## src/rtl/demux_pkg.sv

```systemverilog
// rtl/demux_pkg.sv - shared types and constants for the 1-to-4 routing stage
package demux_pkg;
  localparam int NUM_CH = 4;

  typedef logic [1:0] ch_sel_t;

  typedef enum logic {
    EMPTY = 1'b0,
    FULL  = 1'b1
  } slot_st_t;
endpackage

```

## src/rtl/demux_slot.sv

```systemverilog
// rtl/demux_slot.sv - one output channel: single holding slot, data register and transfer counter
module demux_slot
  import demux_pkg::*;
#(
  parameter int W     = 8,
  parameter int CNT_W = 8
) (
  input  logic             Clk,
  input  logic             Reset_n,
  input  logic             i_load,
  input  logic [W-1:0]     i_data,
  input  logic             i_out_ready,
  output logic             o_can_accept,
  output logic             o_out_valid,
  output logic [W-1:0]     o_out_data,
  output logic [CNT_W-1:0] o_xfer_cnt
);

  slot_st_t         r_state;
  slot_st_t         w_next_state;
  logic [W-1:0]     r_data;
  logic [CNT_W-1:0] r_cnt;
  logic             w_drain;

  assign w_drain = (r_state == FULL) & i_out_ready;

  always_ff @(posedge Clk or negedge Reset_n) begin
    if (!Reset_n) begin
      r_state <= EMPTY;
    end else begin
      r_state <= w_next_state;
    end
  end

  // A drain and a load in the same cycle keeps the slot FULL with the new word.
  always_comb begin
    w_next_state = r_state;
    case (r_state)
      EMPTY: if (i_load) w_next_state = FULL;
      FULL:  if (w_drain && !i_load) w_next_state = EMPTY;
      default: w_next_state = EMPTY;
    endcase
  end

  always_ff @(posedge Clk or negedge Reset_n) begin
    if (!Reset_n) begin
      r_data <= '0;
      r_cnt  <= '0;
    end else if (i_load) begin
      r_data <= i_data;
      r_cnt  <= r_cnt + 1'b1;
    end
  end

  assign o_can_accept = (r_state == EMPTY) | i_out_ready;
  assign o_out_valid  = (r_state == FULL);
  assign o_out_data   = r_data;
  assign o_xfer_cnt   = r_cnt;

endmodule

```

## src/rtl/demux4_pipe.sv

```systemverilog
// rtl/demux4_pipe.sv - steers one valid/ready input word per cycle to one of four registered channels
module demux4_pipe
  import demux_pkg::*;
#(
  parameter int W     = 8,
  parameter int CNT_W = 8
) (
  input  logic                    Clk,
  input  logic                    Reset_n,
  input  logic                    in_valid,
  output logic                    in_ready,
  input  ch_sel_t                 in_sel,
  input  logic [W-1:0]            in_data,
  output logic [NUM_CH-1:0]       out_valid,
  input  logic [NUM_CH-1:0]       out_ready,
  output logic [NUM_CH*W-1:0]     out_data,
  output logic [NUM_CH*CNT_W-1:0] xfer_cnt,
  output logic                    busy
);

  logic [NUM_CH-1:0] w_can_accept;
  logic [NUM_CH-1:0] w_load;

  // Only the addressed channel can stall the input; others keep flowing.
  assign in_ready = Reset_n & w_can_accept[in_sel];
  assign busy     = |out_valid;

  for (genvar k = 0; k < NUM_CH; k++) begin : g_slot
    assign w_load[k] = in_valid & in_ready & (in_sel == ch_sel_t'(k));

    demux_slot #(
      .W     (W),
      .CNT_W (CNT_W)
    ) u_slot (
      .Clk          (Clk),
      .Reset_n      (Reset_n),
      .i_load       (w_load[k]),
      .i_data       (in_data),
      .i_out_ready  (out_ready[k]),
      .o_can_accept (w_can_accept[k]),
      .o_out_valid  (out_valid[k]),
      .o_out_data   (out_data[k*W +: W]),
      .o_xfer_cnt   (xfer_cnt[k*CNT_W +: CNT_W])
    );
  end

endmodule
```

## config.mk

```make
export PLATFORM = asap7
export DESIGN_NAME = demux4_pipe
export DESIGN_NICKNAME = d
export VERILOG_FILES = /design/src/rtl/demux_pkg.sv /design/src/rtl/demux_slot.sv /design/src/rtl/demux4_pipe.sv
export SDC_FILE = /design/constraint.sdc
export NUM_CORES = 1
export LEC_CHECK = 0
export BUFFER_PORTS_ARGS = -buffer_cell BUFx4_ASAP7_75t_R
export CORE_MARGIN = 1
export CORE_UTILIZATION = 45
export CORNER = BC
export DETAILED_ROUTE_END_ITERATION = 8
export PLACE_DENSITY = 0.7
export SETUP_SLACK_MARGIN = 50.0
export SLEW_MARGIN = 10
export SYNTH_ARGS = -nofsm -noshare
export SYNTH_HDL_FRONTEND = slang
export SYNTH_SLANG_ARGS = --single-unit
```

## constraint.sdc

```tcl
# times in ps, capacitances in fF
create_clock -name Clk -period 284 [get_ports Clk]
set_input_delay 14.2 -clock Clk [delete_from_list [all_inputs] [get_ports Clk]]
set_output_delay 14.2 -clock Clk [all_outputs]
set_load 2 [all_outputs]
```

# [Word-level counts from Yosys, hierarchy flattened]
# Cells that the tools add are included.
[totals] regBits=68 inputBits=17 elab_cells=62
[op_classes] add_sub_neg=4 order_cmp=1 eq_ne=3 n_mux=14 n_bitwise=18 reduce_logical=10
[op_table] operator="$add A8 B1 Y8 const B" count=4
[op_table] operator="$and A1 B1 Y1" count=10
[op_table] operator="$mux W1" count=9
[op_table] operator="$pmux W1 S2" count=4
[op_table] operator="$eq A2 B2 Y1 const B" count=2
[op_table] operator="$logic_and A1 B1 Y1" count=4
[op_table] operator="$logic_not A1 Y1" count=4
[op_table] operator="$not A1 Y1" count=4
[op_table] operator="$or A1 B1 Y1" count=4
[op_table] operator="$reduce_or A4 Y1" count=1
[op_table] operator="$lt A2 B3 Y1 const B" count=1
[op_table] operator="$bmux W1 S2" count=1
[op_table] operator="$eq A2 B1 Y1 const B" count=1
[op_table] operator="$logic_not A2 Y1" count=1

# [Longest topological paths before layout]
# Gate-level depths: netlist of the first run.
[logic_depth] word_depth=11 depth_mapped=6

# [Hierarchy]
# From an unflattened synthesis of the first run, not the netlist that was laid out.
[unflattened] cells_unflattened=304 area_unflattened_um2=46.743
[by_module_without_submodules] mod="demux_slot" instances=4 cells_each=73 area_each_um2=11.358
[by_module_without_submodules] mod="demux4_pipe" instances=1 cells_each=12 area_each_um2=1.312

# [Least setup slack after synthesis of the first run]
# No wires, ideal clock.
[synth_path] path_kind="reg-to-reg" from="register g_slot[0].u_slot.r_state" to="register g_slot[0].u_slot.r_data[6]" setup_time_ps=14.6 arrival_time_ps=162.6 required_ps=269.4 path_slack_ps=106.8 stages_incl_launch_ff=7 n_path_buf=2 path_cell_list="DFFASRHQNx1 > NOR2x1 > OR4x2 > BUFx6f > BUFx3 > NAND2x1 > OA21x2"
[synth_between] elab_chain_cells=7
[synth_lines] element="from (decl)" line="demux_slot.sv:19" rtl="slot_st_t r_state;"
[synth_lines] element="from (signal assigned)" line="demux_slot.sv:31" rtl="r_state <= w_next_state;"
[synth_lines] element="$not A1 Y1" line="demux_slot.sv:55" rtl="assign o_can_accept = (r_state == EMPTY) | i_out_ready;"
[synth_lines] element="$or A1 B1 Y1" line="demux_slot.sv:55"
[synth_lines] element="$bmux W1 S2" line="demux4_pipe.sv:25" rtl="assign in_ready = Reset_n & w_can_accept[in_sel];"
[synth_lines] element="$mux W1 (not written as such)" line="demux4_pipe.sv:25"
[synth_lines] element="$and A1 B1 Y1" line="demux4_pipe.sv:25"
[synth_lines] element="$and A1 B1 Y1 (2 in a row)" line="demux4_pipe.sv:29" rtl="assign w_load[k] = in_valid & in_ready & (in_sel == ch_sel_t'(k));"
[synth_lines] element="to (signal assigned)" line="demux_slot.sv:50" rtl="r_data <= i_data;"
[synth_lines] element="to (decl)" line="demux_slot.sv:21" rtl="logic [W-1:0] r_data;"
# No other way between the ends. The select of a mux whose other input is x is not followed.
# A chain may end at the register's enable or synchronous reset.

# [Worst setup path in the final report of the first run]
[layout_path] from="register g_slot[2].u_slot.r_state" to="output in_ready"
[layout_between] elab_chain_cells=5
[layout_lines] element="from (decl)" line="demux_slot.sv:19"
[layout_lines] element="from (signal assigned)" line="demux_slot.sv:31"
[layout_lines] element="$not A1 Y1" line="demux_slot.sv:55"
[layout_lines] element="$or A1 B1 Y1" line="demux_slot.sv:55"
[layout_lines] element="$bmux W1 S2" line="demux4_pipe.sv:25"
[layout_lines] element="$mux W1 (not written as such)" line="demux4_pipe.sv:25"
[layout_lines] element="$and A1 B1 Y1" line="demux4_pipe.sv:25"
[layout_lines] element="to (decl)" line="demux4_pipe.sv:11" rtl="output logic in_ready,"
# No other way between the ends. The select of a mux whose other input is x is not followed.

==> results of run 1 <==
[final cells by class]
type                    count  area (um2)
clock buffers              15        1.62
fillers                   588        38.6
inverters                  71        3.11
multi-input cells         162        17.3
flip-flops and latches     68        25.8
well taps                  74        2.16
tie cells                  68        2.97
repair buffers            109        10.5
[timing repair]
item,in CTS,in global routing
setup buffers,0,0
endpoints found under the hold margin,61,8
hold buffers,14,8
[sequential cells by signal, indices dropped and copies added (netlist names)]
name and cells:
g_slot.u_slot.o_out_data 32, g_slot.u_slot.o_out_valid 4, g_slot.u_slot.o_xfer_cnt 32
[placed cells by master (no fill, tap or decap)]
master and instances:
BUFx4 86, INVx1 71, DFFASRHQNx1 68, TIEHIx1 68, BUFx2 33, AO21x1 26, XNOR2x2 22, AND2x2 19
OA21x2 13, NAND2x1 12, AND3x1 12, OR2x2 11, OR4x1 8, OR3x1 7, NOR2x1 7, XNOR2x1 5
OR5x1 4, AND4x1 3, OAI21x1 3, AND5x1 3, OR3x4 2, OR4x2 2, BUFx12 2, BUFx8 2
OA211x2 1, NAND2x2 1, NAND3x2 1, BUFx3 1
[cells in the mapped netlist]
master	count
BUFx2	9
AND2x2	19
BUFx3	4
OA21x2	13
NAND2x1	12
AND3x1	12
NOR2x1	7
OR3x1	7
OAI21x1	3
XNOR2x2	22
AND5x1	3
AO21x1	26
OR3x4	2
XNOR2x1	5
INVx1	71
OR4x1	8
NAND2x2	1
OR2x2	11
OR4x2	2
BUFx6f	2
OR5x1	4
OA211x2	1
TIEHIx1	1
DFFASRHQNx1	68
NAND3x2	1
AND4x1	3
[stage by stage]
step                      util [%]  hold WS [ps]  setup slack [ps]
final                         62.2          2.77              69.2
after global routing          62.2        0.0875              62.5
after detailed placement      59.0          25.2              70.3
after global placement        59.0          25.0              70.7
after CTS                     61.6        0.0583              69.2
after floorplan                  -         -2.70               107
[metal layers]
layer	routed length, um	track usage [%]
M6	0	0
M7	0	0
M3	431	14.2
M4	120	3.30
M5	51	3.44
M2	335	17.5
[logic make-up (layout without fill, tap and decap cells)]
family,after synthesis,after routing,synth area share (%)
DFF,68,68,54.2
xor gates and xnor gates,27,27,9.27
AOI/OAI and AO/OA,43,43,8.56
other,1,68,0.0921
buffers and inverters,86,195,9.27
and+or+nand+nor,92,92,18.6
[worst max-delay path: stages (launching register included)]
cell and delay, ps:
DFFASRHQNx1 55, OR3x1 26, OA211x2 26, AO21x1 16, AND2x2 14, BUFx4 19
[power breakdown]
group / internal, mW / total, mW / leakage [nW] / switching (mW)
registers: 0.427 / 0.500 / 7.78 / 0.0737
logic: 0.279 / 0.485 / 23.7 / 0.206
clock network: 0.130 / 0.247 / 1.24 / 0.118
[final timing paths]
kind                                                      from                             end  slack (ps)
worst min register to register  g_slot[3].u_slot.o_xfer_cnt[6]  g_slot[3].u_slot.o_xfer_cnt[6]          46
worst max register to register    g_slot[0].u_slot.o_out_valid  g_slot[0].u_slot.o_xfer_cnt[6]          76
worst min-delay path                                in_data[1]  g_slot[0].u_slot.o_out_data[1]           3
min in group asynchronous                              Reset_n  g_slot[3].u_slot.o_xfer_cnt[7]          14
worst max-delay path              g_slot[2].u_slot.o_out_valid                        in_ready          69
max in group asynchronous                              Reset_n  g_slot[1].u_slot.o_out_data[7]         240
==> impl_results.md, run 1 <==
- Final Hold Fails: 0
- Global-route wire length before repair: 1500 um
- Die area: roughly 150 um2
- Clock sink count: 68
- Placer congestion estimate: ~0.55
- CP Class: reg -> out
- Post-synthesis sequential area ratio: a little over half
- Max-Cap Viols: 0
- Dpl cell area: 60.2 um2
- Starting DRT DRC Count: 57
- Crit-path max FO: 4
- Hold crit path type: in -> reg
- Height of the die: 12.3 um
- DRT Wirelength: about 940 um
- Via count: ~3300
- CP Launch Type: flip-flop
- DR WL/cell: approximately 1.7 um
- Post-synthesis sequential element count: 68
- Clk buf depth: 2
- Number of synthesis warnings: 1
- Largest net degree at the start of global routing: 43
- Die W: ~12 um
- Pre-Repair DR Iteration Count: 3
- Worst Hold Depth: 3
- Period Utilization, post-route: 75.6%
- Fmax: 4660 MHz
- Total power: approximately 1.2 mW
- H-tree depth: 3
- Share of layout cells above drive strength 1: about 40%
- CTS Root Cell: BUFx2
- Status: complete, no violations
- Area leader, netlist: DFFASRHQNx1
- Synth Area per Inst: 0.150 um2
- Fin nets: 506
- Post-route ant nets: 0
- Number of global-route vias before repair: 3091
- RSZ-0062 raised after global routing: no
- Power per cell area: around 19000 nW/um2
- PortBufs: 86
- Tot GR Track Use: 7.74%
- Antenna fix cells: 0
- Final non-filler cell total: 567
- Number of buffers created by CTS: 9
- Max-Slew Margin vs Limit: a little over two thirds
- CTS tree: done
- Minimum clock period: around 210 ps
- Final HPWL DP: between 700 and 800 um
- Count of cell types in the netlist: 26
- Measured slew at the worst slew-check pin: approximately 97 ps
- Critical Path End Type: output pin
- CTS resizes: 0
- Critical Path RT: around 270 ps
- CTS clk-pin slew, worst paths: roughly 23 ps
- Gr ovfl total: 0
- Core area: a little over 100 um2
- Final Max Slew Viols: 0
- DRC viols: 0
- R2R cell count: 4
- # rows: 37
- Setup violators final: 0
- Via density: ~5.8
- Final Cell Area: 63.4 um2
- Worst-Skew Late Latency: about 44 ps
- Share of the synthesized area in the top cell type: a little over half
- Standby leakage power: 32.7 nW
- Max IR drop VDD: between 4 and 5 mV
- I/O pin total: 87
- Area contributors post-synth: DFFASRHQNx1 (54%), XNOR2x2 (7.4%), INVx1 (6.5%), AO21x1 (4.8%), AND2x2 (3.5%)
- Total negative slack: 0 ps
- P&R area growth vs syn: 33.4%
- Synthesized area: 47.5 um2
- Skew final: approximately 3.2 ps
- Synth Instances: 317
- Effective utilization at floorplan: between 40% and 50%
- Crit path DAT: roughly 200 ps
- Placed Cells: 530
(Power assumes the default switching activity.)
==> inputs of run 2 (changes only) <==
--- a/config.mk
+++ b/config.mk
@@ -10,7 +10,7 @@
 export CORE_UTILIZATION = 45
 export CORNER = BC
 export DETAILED_ROUTE_END_ITERATION = 8
-export PLACE_DENSITY = 0.7
+export PLACE_DENSITY = 0.72
 export SETUP_SLACK_MARGIN = 50.0
 export SLEW_MARGIN = 10
 export SYNTH_ARGS = -nofsm -noshare
==> constraint.sdc (replaced) <==
# times in ps, capacitances in fF
create_clock -name Clk -period 197 [get_ports Clk]
set_input_delay 9.85 -clock Clk [delete_from_list [all_inputs] [get_ports Clk]]
set_output_delay 9.85 -clock Clk [all_outputs]
set_load 2 [all_outputs]
==> impl_results.md, run 2 (synthesis results as in run 1) <==
- Status: complete, but fails checks
- Failing checks: setup timing
- Max-Slew Margin vs Limit: around half
- Die W: approximately 12 um
- Pre-Repair DR Iteration Count: 2
- Number of global-route vias before repair: approximately 3400
- Core area: 102 um2
- P&R area growth vs syn: 46.3%
- FILL cells: 519
- Placer congestion estimate: between 0.5 and 0.6
- Clock sink count: 68
- Final HPWL DP: about 700 um
- Gr ovfl total: 0
- Power per cell area: ~27000 nW/um2
- Tot GR Track Use: between 8 and 9%
- Starting DRT DRC Count: 110
- Final Max Slew Viols: 0
- Critical Path RT: ~190 ps
- RSZ-0062 raised after global routing: yes
- Leading cell type in the layout, fill and taps excluded: BUFx4
- DR WL/cell: between 1.5 and 2 um
- Final non-filler cell total: between 600 and 700
- CTS clk-pin slew, worst paths: around 23 ps
- Standby leakage power: around 40 nW
- H-tree depth: 3
- I/O pin total: 87
- Via density: about 5.9
- DRC viols: 0
- Hold crit path type: in -> reg
- Worst Hold Depth: 4
- Clk buf depth: 2
- # rows: 37
- Total power: approximately 1.9 mW
- Final WS setup: -0.424 ps
- Number of buffers created by CTS: 9
- Commonest non-fill, non-tap cells in the layout: BUFx4 (77), DFFASRHQNx1 (68), TIEHIx1 (68)
- Fmax: slightly above 5000 MHz
- Height of the die: between 10 and 15 um
- Measured slew at the worst slew-check pin: 161 ps
- Period Utilization, post-route: 100%
- Crit-path max FO: 2
- Die area: about 150 um2
- Placed Cells: approximately 530
- CP Launch Type: flip-flop
- R2R cell count: 5
- Share of layout cells above drive strength 1: 49.2%
- Antenna fix cells: 0
- Minimum clock period: roughly 200 ps
- Final Hold Fails: 0
- Global-route wire length before repair: 1650 um
- Critical Path End Type: output pin
- Post-route ant nets: 0
- CP Class: reg -> out
- Largest net degree at the start of global routing: 65
- Skew final: ~3.7 ps
- Max-Cap Viols: 0
- Effective utilization at floorplan: between 40 and 50%
- PortBufs: between 80 and 90
- Crit path DAT: roughly 190 ps
- Via count: about 3600
- Worst-Skew Late Latency: roughly 46 ps
- Fin nets: between 500 and 600
- CTS tree: done
- Max IR drop VDD: about 9.1 mV
- CTS Root Cell: BUFx2
- Setup violators final: 1
- DRT Wirelength: 1040 um
## run 2: cell count changes in the layout (fill, tap and decap cells not counted), moves of 5 or more
cell / change
NAND2x1: -9
INVx1: -7
BUFx4: -9
INVx2: +5
BUFx3: +27
AND2x4: +8
BUFx4f: +6
NAND2x2: +9
BUFx2: +8
BUFx6f: +14
AND2x2: -8
## run 2: report_power, final
part	switching [mW]	total, mW	leakage, nW	internal, mW
Sequential	0.0880	0.704	7.78	0.616
Clock	0.177	0.296	0.826	0.118
Combinational	0.359	0.858	31.6	0.499
Total	0.624	1.86	40.2	1.23
## run 2: area by class of cell
cell class | instances | area [um2] | area share [%]
inverter | 71 | 3.24 | 4.66
multi-input combinational | 162 | 19.1 | 27.4
tie | 68 | 2.97 | 4.28
clock inverter | 1 | 0.0875 | 0.126
tap | 74 | 2.16 | 3.10
timing repair buffer | 152 | 15.0 | 21.6
sequential | 68 | 25.8 | 37.1
clock buffer | 15 | 1.20 | 1.72
## run 2: path summary, 6_finish.rpt
path                                           startpoint                              to  slack (ps)
max                          g_slot[2].u_slot.o_out_valid                        in_ready        -0.4
min                                            in_data[3]  g_slot[3].u_slot.o_out_data[3]           3
max reg2reg                  g_slot[0].u_slot.o_out_valid  g_slot[0].u_slot.o_xfer_cnt[6]          18
min reg2reg                g_slot[2].u_slot.o_xfer_cnt[4]  g_slot[2].u_slot.o_xfer_cnt[4]          47
max in group asynchronous                         Reset_n  g_slot[2].u_slot.o_out_data[7]         146
min in group asynchronous                         Reset_n    g_slot[0].u_slot.o_out_valid           5
## run 2: what timing repair did
action                     4_1_cts  5_1_grt
gates cloned                     2        0
setup buffers                   20       13
pin swaps                       32       16
gates resized for setup         30       23
hold buffers                    27        0
setup endpoints to repair       70       78
hold endpoints to repair        40        0
## run 2: metrics by stage
step	hold WS, ps	setup TNS (ps)	setup slack, ps	area (um2)	utilization, %
after detailed placement	19.7	0	17.4	61.2	60.0
after global placement	19.8	0	21.8	61.2	60.0
after floorplan	-7.05	0	29.2	51.6	-
after global routing	0.293	-5.23	-5.23	69.5	68.2
after CTS	0.652	-1.76	-1.76	67.3	66.0
final	3.07	-0.424	-0.424	69.5	68.2
## run 2: per-layer routing
| metal | up-vias | wire length (um) | track usage (%) |
|---|---|---|---|
| M1 | 1336 | - | - |
| M2 | 1937 | 387 | 19.9 |
| M3 | 255 | 486 | 16.0 |
| M4 | 51 | 123 | 3.24 |
| M5 | 0 | 45 | 3.57 |
| M6 | 0 | 0 | 0 |
| M7 | - | 0 | 0 |
## run 2: worst max-delay path, stage by stage, from the launching register on
cell,delay (ps)
DFFASRHQNx1,46
OR3x1,25
OA211x2,27
AO21x1,16
AND2x2,15
BUFx6f,12
==> inputs of run 3 (changes only) <==
--- a/config.mk
+++ b/config.mk
@@ -7,10 +7,10 @@
 export LEC_CHECK = 0
 export BUFFER_PORTS_ARGS = -buffer_cell BUFx4_ASAP7_75t_R
 export CORE_MARGIN = 1
-export CORE_UTILIZATION = 45
+export CORE_UTILIZATION = 25
 export CORNER = BC
 export DETAILED_ROUTE_END_ITERATION = 8
-export PLACE_DENSITY = 0.72
+export HOLD_SLACK_MARGIN = 2.0
 export SETUP_SLACK_MARGIN = 50.0
 export SLEW_MARGIN = 10
 export SYNTH_ARGS = -nofsm -noshare
==> impl_results.md, run 3 (synthesis results as in run 1) <==
- Worst-Skew Late Latency: between 40 and 50 ps
- Final Hold Fails: 0
- Crit path DAT: approximately 190 ps
- Antenna fix cells: 0
- P&R area growth vs syn: 52.2%
- I/O pin total: between 80 and 90
- DR WL/cell: approximately 1.8 um
- Worst stage delay on the critical path: 45 ps
- CP Launch Type: flip-flop
- Effective utilization at floorplan: around a quarter
- Final WS setup: -1.53 ps
- Hold crit path type: in -> reg
- Final Cell Area: around 72 um2
- Number of global-route vias before repair: between 3000 and 4000
- Minimum clock period: just under 200 ps
- Die W: between 15 and 20 um
- Fmax: between 5000 and 6000 MHz
- Final HPWL DP: between 800 and 900 um
- Crit-path max FO: 2
- Height of the die: roughly 16 um
- CTS tree: done
- Measured slew at the worst slew-check pin: 116 ps
- FILL cells: 933
- Standby leakage power: 42.9 nW
- Clock sink count: a little under 70
- Final Max Slew Viols: 0
- Placer congestion estimate: between 0.5 and 0.6
- Max IR drop VDD: about 5 mV
- Reg-to-reg slack, setup: 4 ps
- Die area: roughly 250 um2
- Starting DRT DRC Count: 75
- Critical Path End Type: output pin
- PortBufs: 86
- Period Utilization, post-route: 101%
- CTS clk-pin slew, worst paths: about 17 ps
- Setup violators final: 1
- R2R cell count: 6
- Status: complete, but fails checks
- Slowest CP cell: DFFASRHQNx1
- Gr ovfl total: 0
- Critical path cell sequence: OR3x1 -> OA211x2 -> AO21x1 -> AND2x2 -> BUFx6f
- Failing checks: setup timing
- RSZ-0062 raised after global routing: yes
- H-tree depth: 3
- Critical R2R Launch: g_slot[0].u_slot.o_out_valid
- Reg2reg end: g_slot[0].u_slot.o_xfer_cnt[6]
- Clk buf depth: 2
- Global-route wire length before repair: approximately 1800 um
- DRC viols: 0
- # rows: 50
- Number of buffers created by CTS: 9
- Share of layout cells above drive strength 1: between 50 and 60%
- Post-route ant nets: 0
- Tot GR Track Use: around 5.8%
- Crit path from: g_slot[2].u_slot.o_out_valid
- DRT Wirelength: ~1200 um
- Via density: between 5 and 6
- Max-Slew Margin vs Limit: ~64%
- Max-Cap Viols: 0
- Fin nets: 563
- Final core utilization: ~39%
- Commonest non-fill, non-tap cells in the layout: BUFx4 (87), DFFASRHQNx1 (68), TIEHIx1 (68)
- Skew final: ~2.5 ps
- Core area: ~190 um2
- Leading cell type in the layout, fill and taps excluded: BUFx4
- Pre-Repair DR Iteration Count: 2
- Dpl cell area: 62.1 um2
- Via count: between 3000 and 4000
- Largest net degree at the start of global routing: 44
- Power per cell area: roughly 27000 nW/um2
- Crit path capture: in_ready
- Critical Path RT: approximately 190 ps
- CP Class: reg -> out
- CTS Root Cell: BUFx4
- Total power: ~2.0 mW
-- run 3: changes by cell type in the layout (fill, tap and decap cells not counted), moves of 2 or more --
cell / previous run / this run
BUFx6f: 14 / 16
INVx1: 64 / 66
BUFx4: 77 / 87
BUFx2: 41 / 33
BUFx3: 28 / 34
BUFx12: 0 / 2
NAND2x2: 10 / 12
-- run 3: what timing repair did --
| action | in CTS | in global routing |
|---|---|---|
| setup buffers | 18 | 20 |
| hold buffers | 29 | 3 |
| endpoints found under the hold margin | 76 | 3 |
| cloned | 4 | 0 |
| pin swaps | 33 | 20 |
| resized for setup | 36 | 18 |
| endpoints found under the setup margin | 73 | 80 |
-- run 3: how the worst min path moves through the flow --
stage / slack (ps) / cells after the start / start / endpoint
6_report: 5 / 4 / in_data[7] / g_slot[3].u_slot.o_out_data[7]
5_1_grt: 2 / 4 / in_data[6] / g_slot[3].u_slot.o_out_data[6]
4_1_cts: 2 / 3 / Reset_n / g_slot[2].u_slot.o_xfer_cnt[1]
3_5_place_dp: 34 / 2 / in_data[0] / g_slot[0].u_slot.o_out_data[0]
3_3_place_gp: 34 / 2 / in_data[0] / g_slot[0].u_slot.o_out_data[0]
2_1_floorplan: -7 / 0 / Reset_n / g_slot[0].u_slot.o_out_data[0]
-- run 3: cell type report --
type                    count  area, um2  area share (%)
tie cells                  68       2.97            4.11
well taps                 100       2.92            4.03
clock inverters             2      0.160           0.222
inverters                  71       3.21            4.44
repair buffers            165       16.2            22.4
flip-flops and latches     68       25.8            35.7
multi-input cells         163       19.3            26.7
clock buffers              14       1.81            2.50
-- run 3: report_power, final --
part,switching (mW),internal [mW]
Clock,0.189,0.234
Sequential,0.0913,0.618
Combinational,0.354,0.486
Total,0.634,1.34
-- run 3: routing by layer --
layer	track usage, %	up-vias	wire [um]	share of wire [%]
M3	10.9	170	540	47
M1	-	1362	-	-
M5	2.21	0	45	3.9
M4	2.53	50	96	8.3
M7	0	-	0	0
M6	0	0	0	0
M2	13.1	2010	475	41
-- run 3: per-stage QoR --
stage / hold WS [ps] / setup TNS (ps) / instances / setup WS, ps
detailed placement: 34.4 / 0 / 561 / 20.4
global route: 2.03 / -8.10 / 651 / -7.92
floorplan: -7.05 / 0 / 384 / 29.2
CTS: 2.08 / -4.07 / 628 / -4.07
finish: 4.55 / -1.53 / 651 / -1.53
global placement: 34.3 / 0 / 561 / 24.5
-- run 3: worst max-delay path, delay by kind of cell (launching register included) --
| family | cells | cell delay (ps) |
|---|---|---|
| flops | 1 | 45 |
| compound gates | 2 | 43 |
| simple gates | 2 | 40 |
| buf+inv | 1 | 13 |
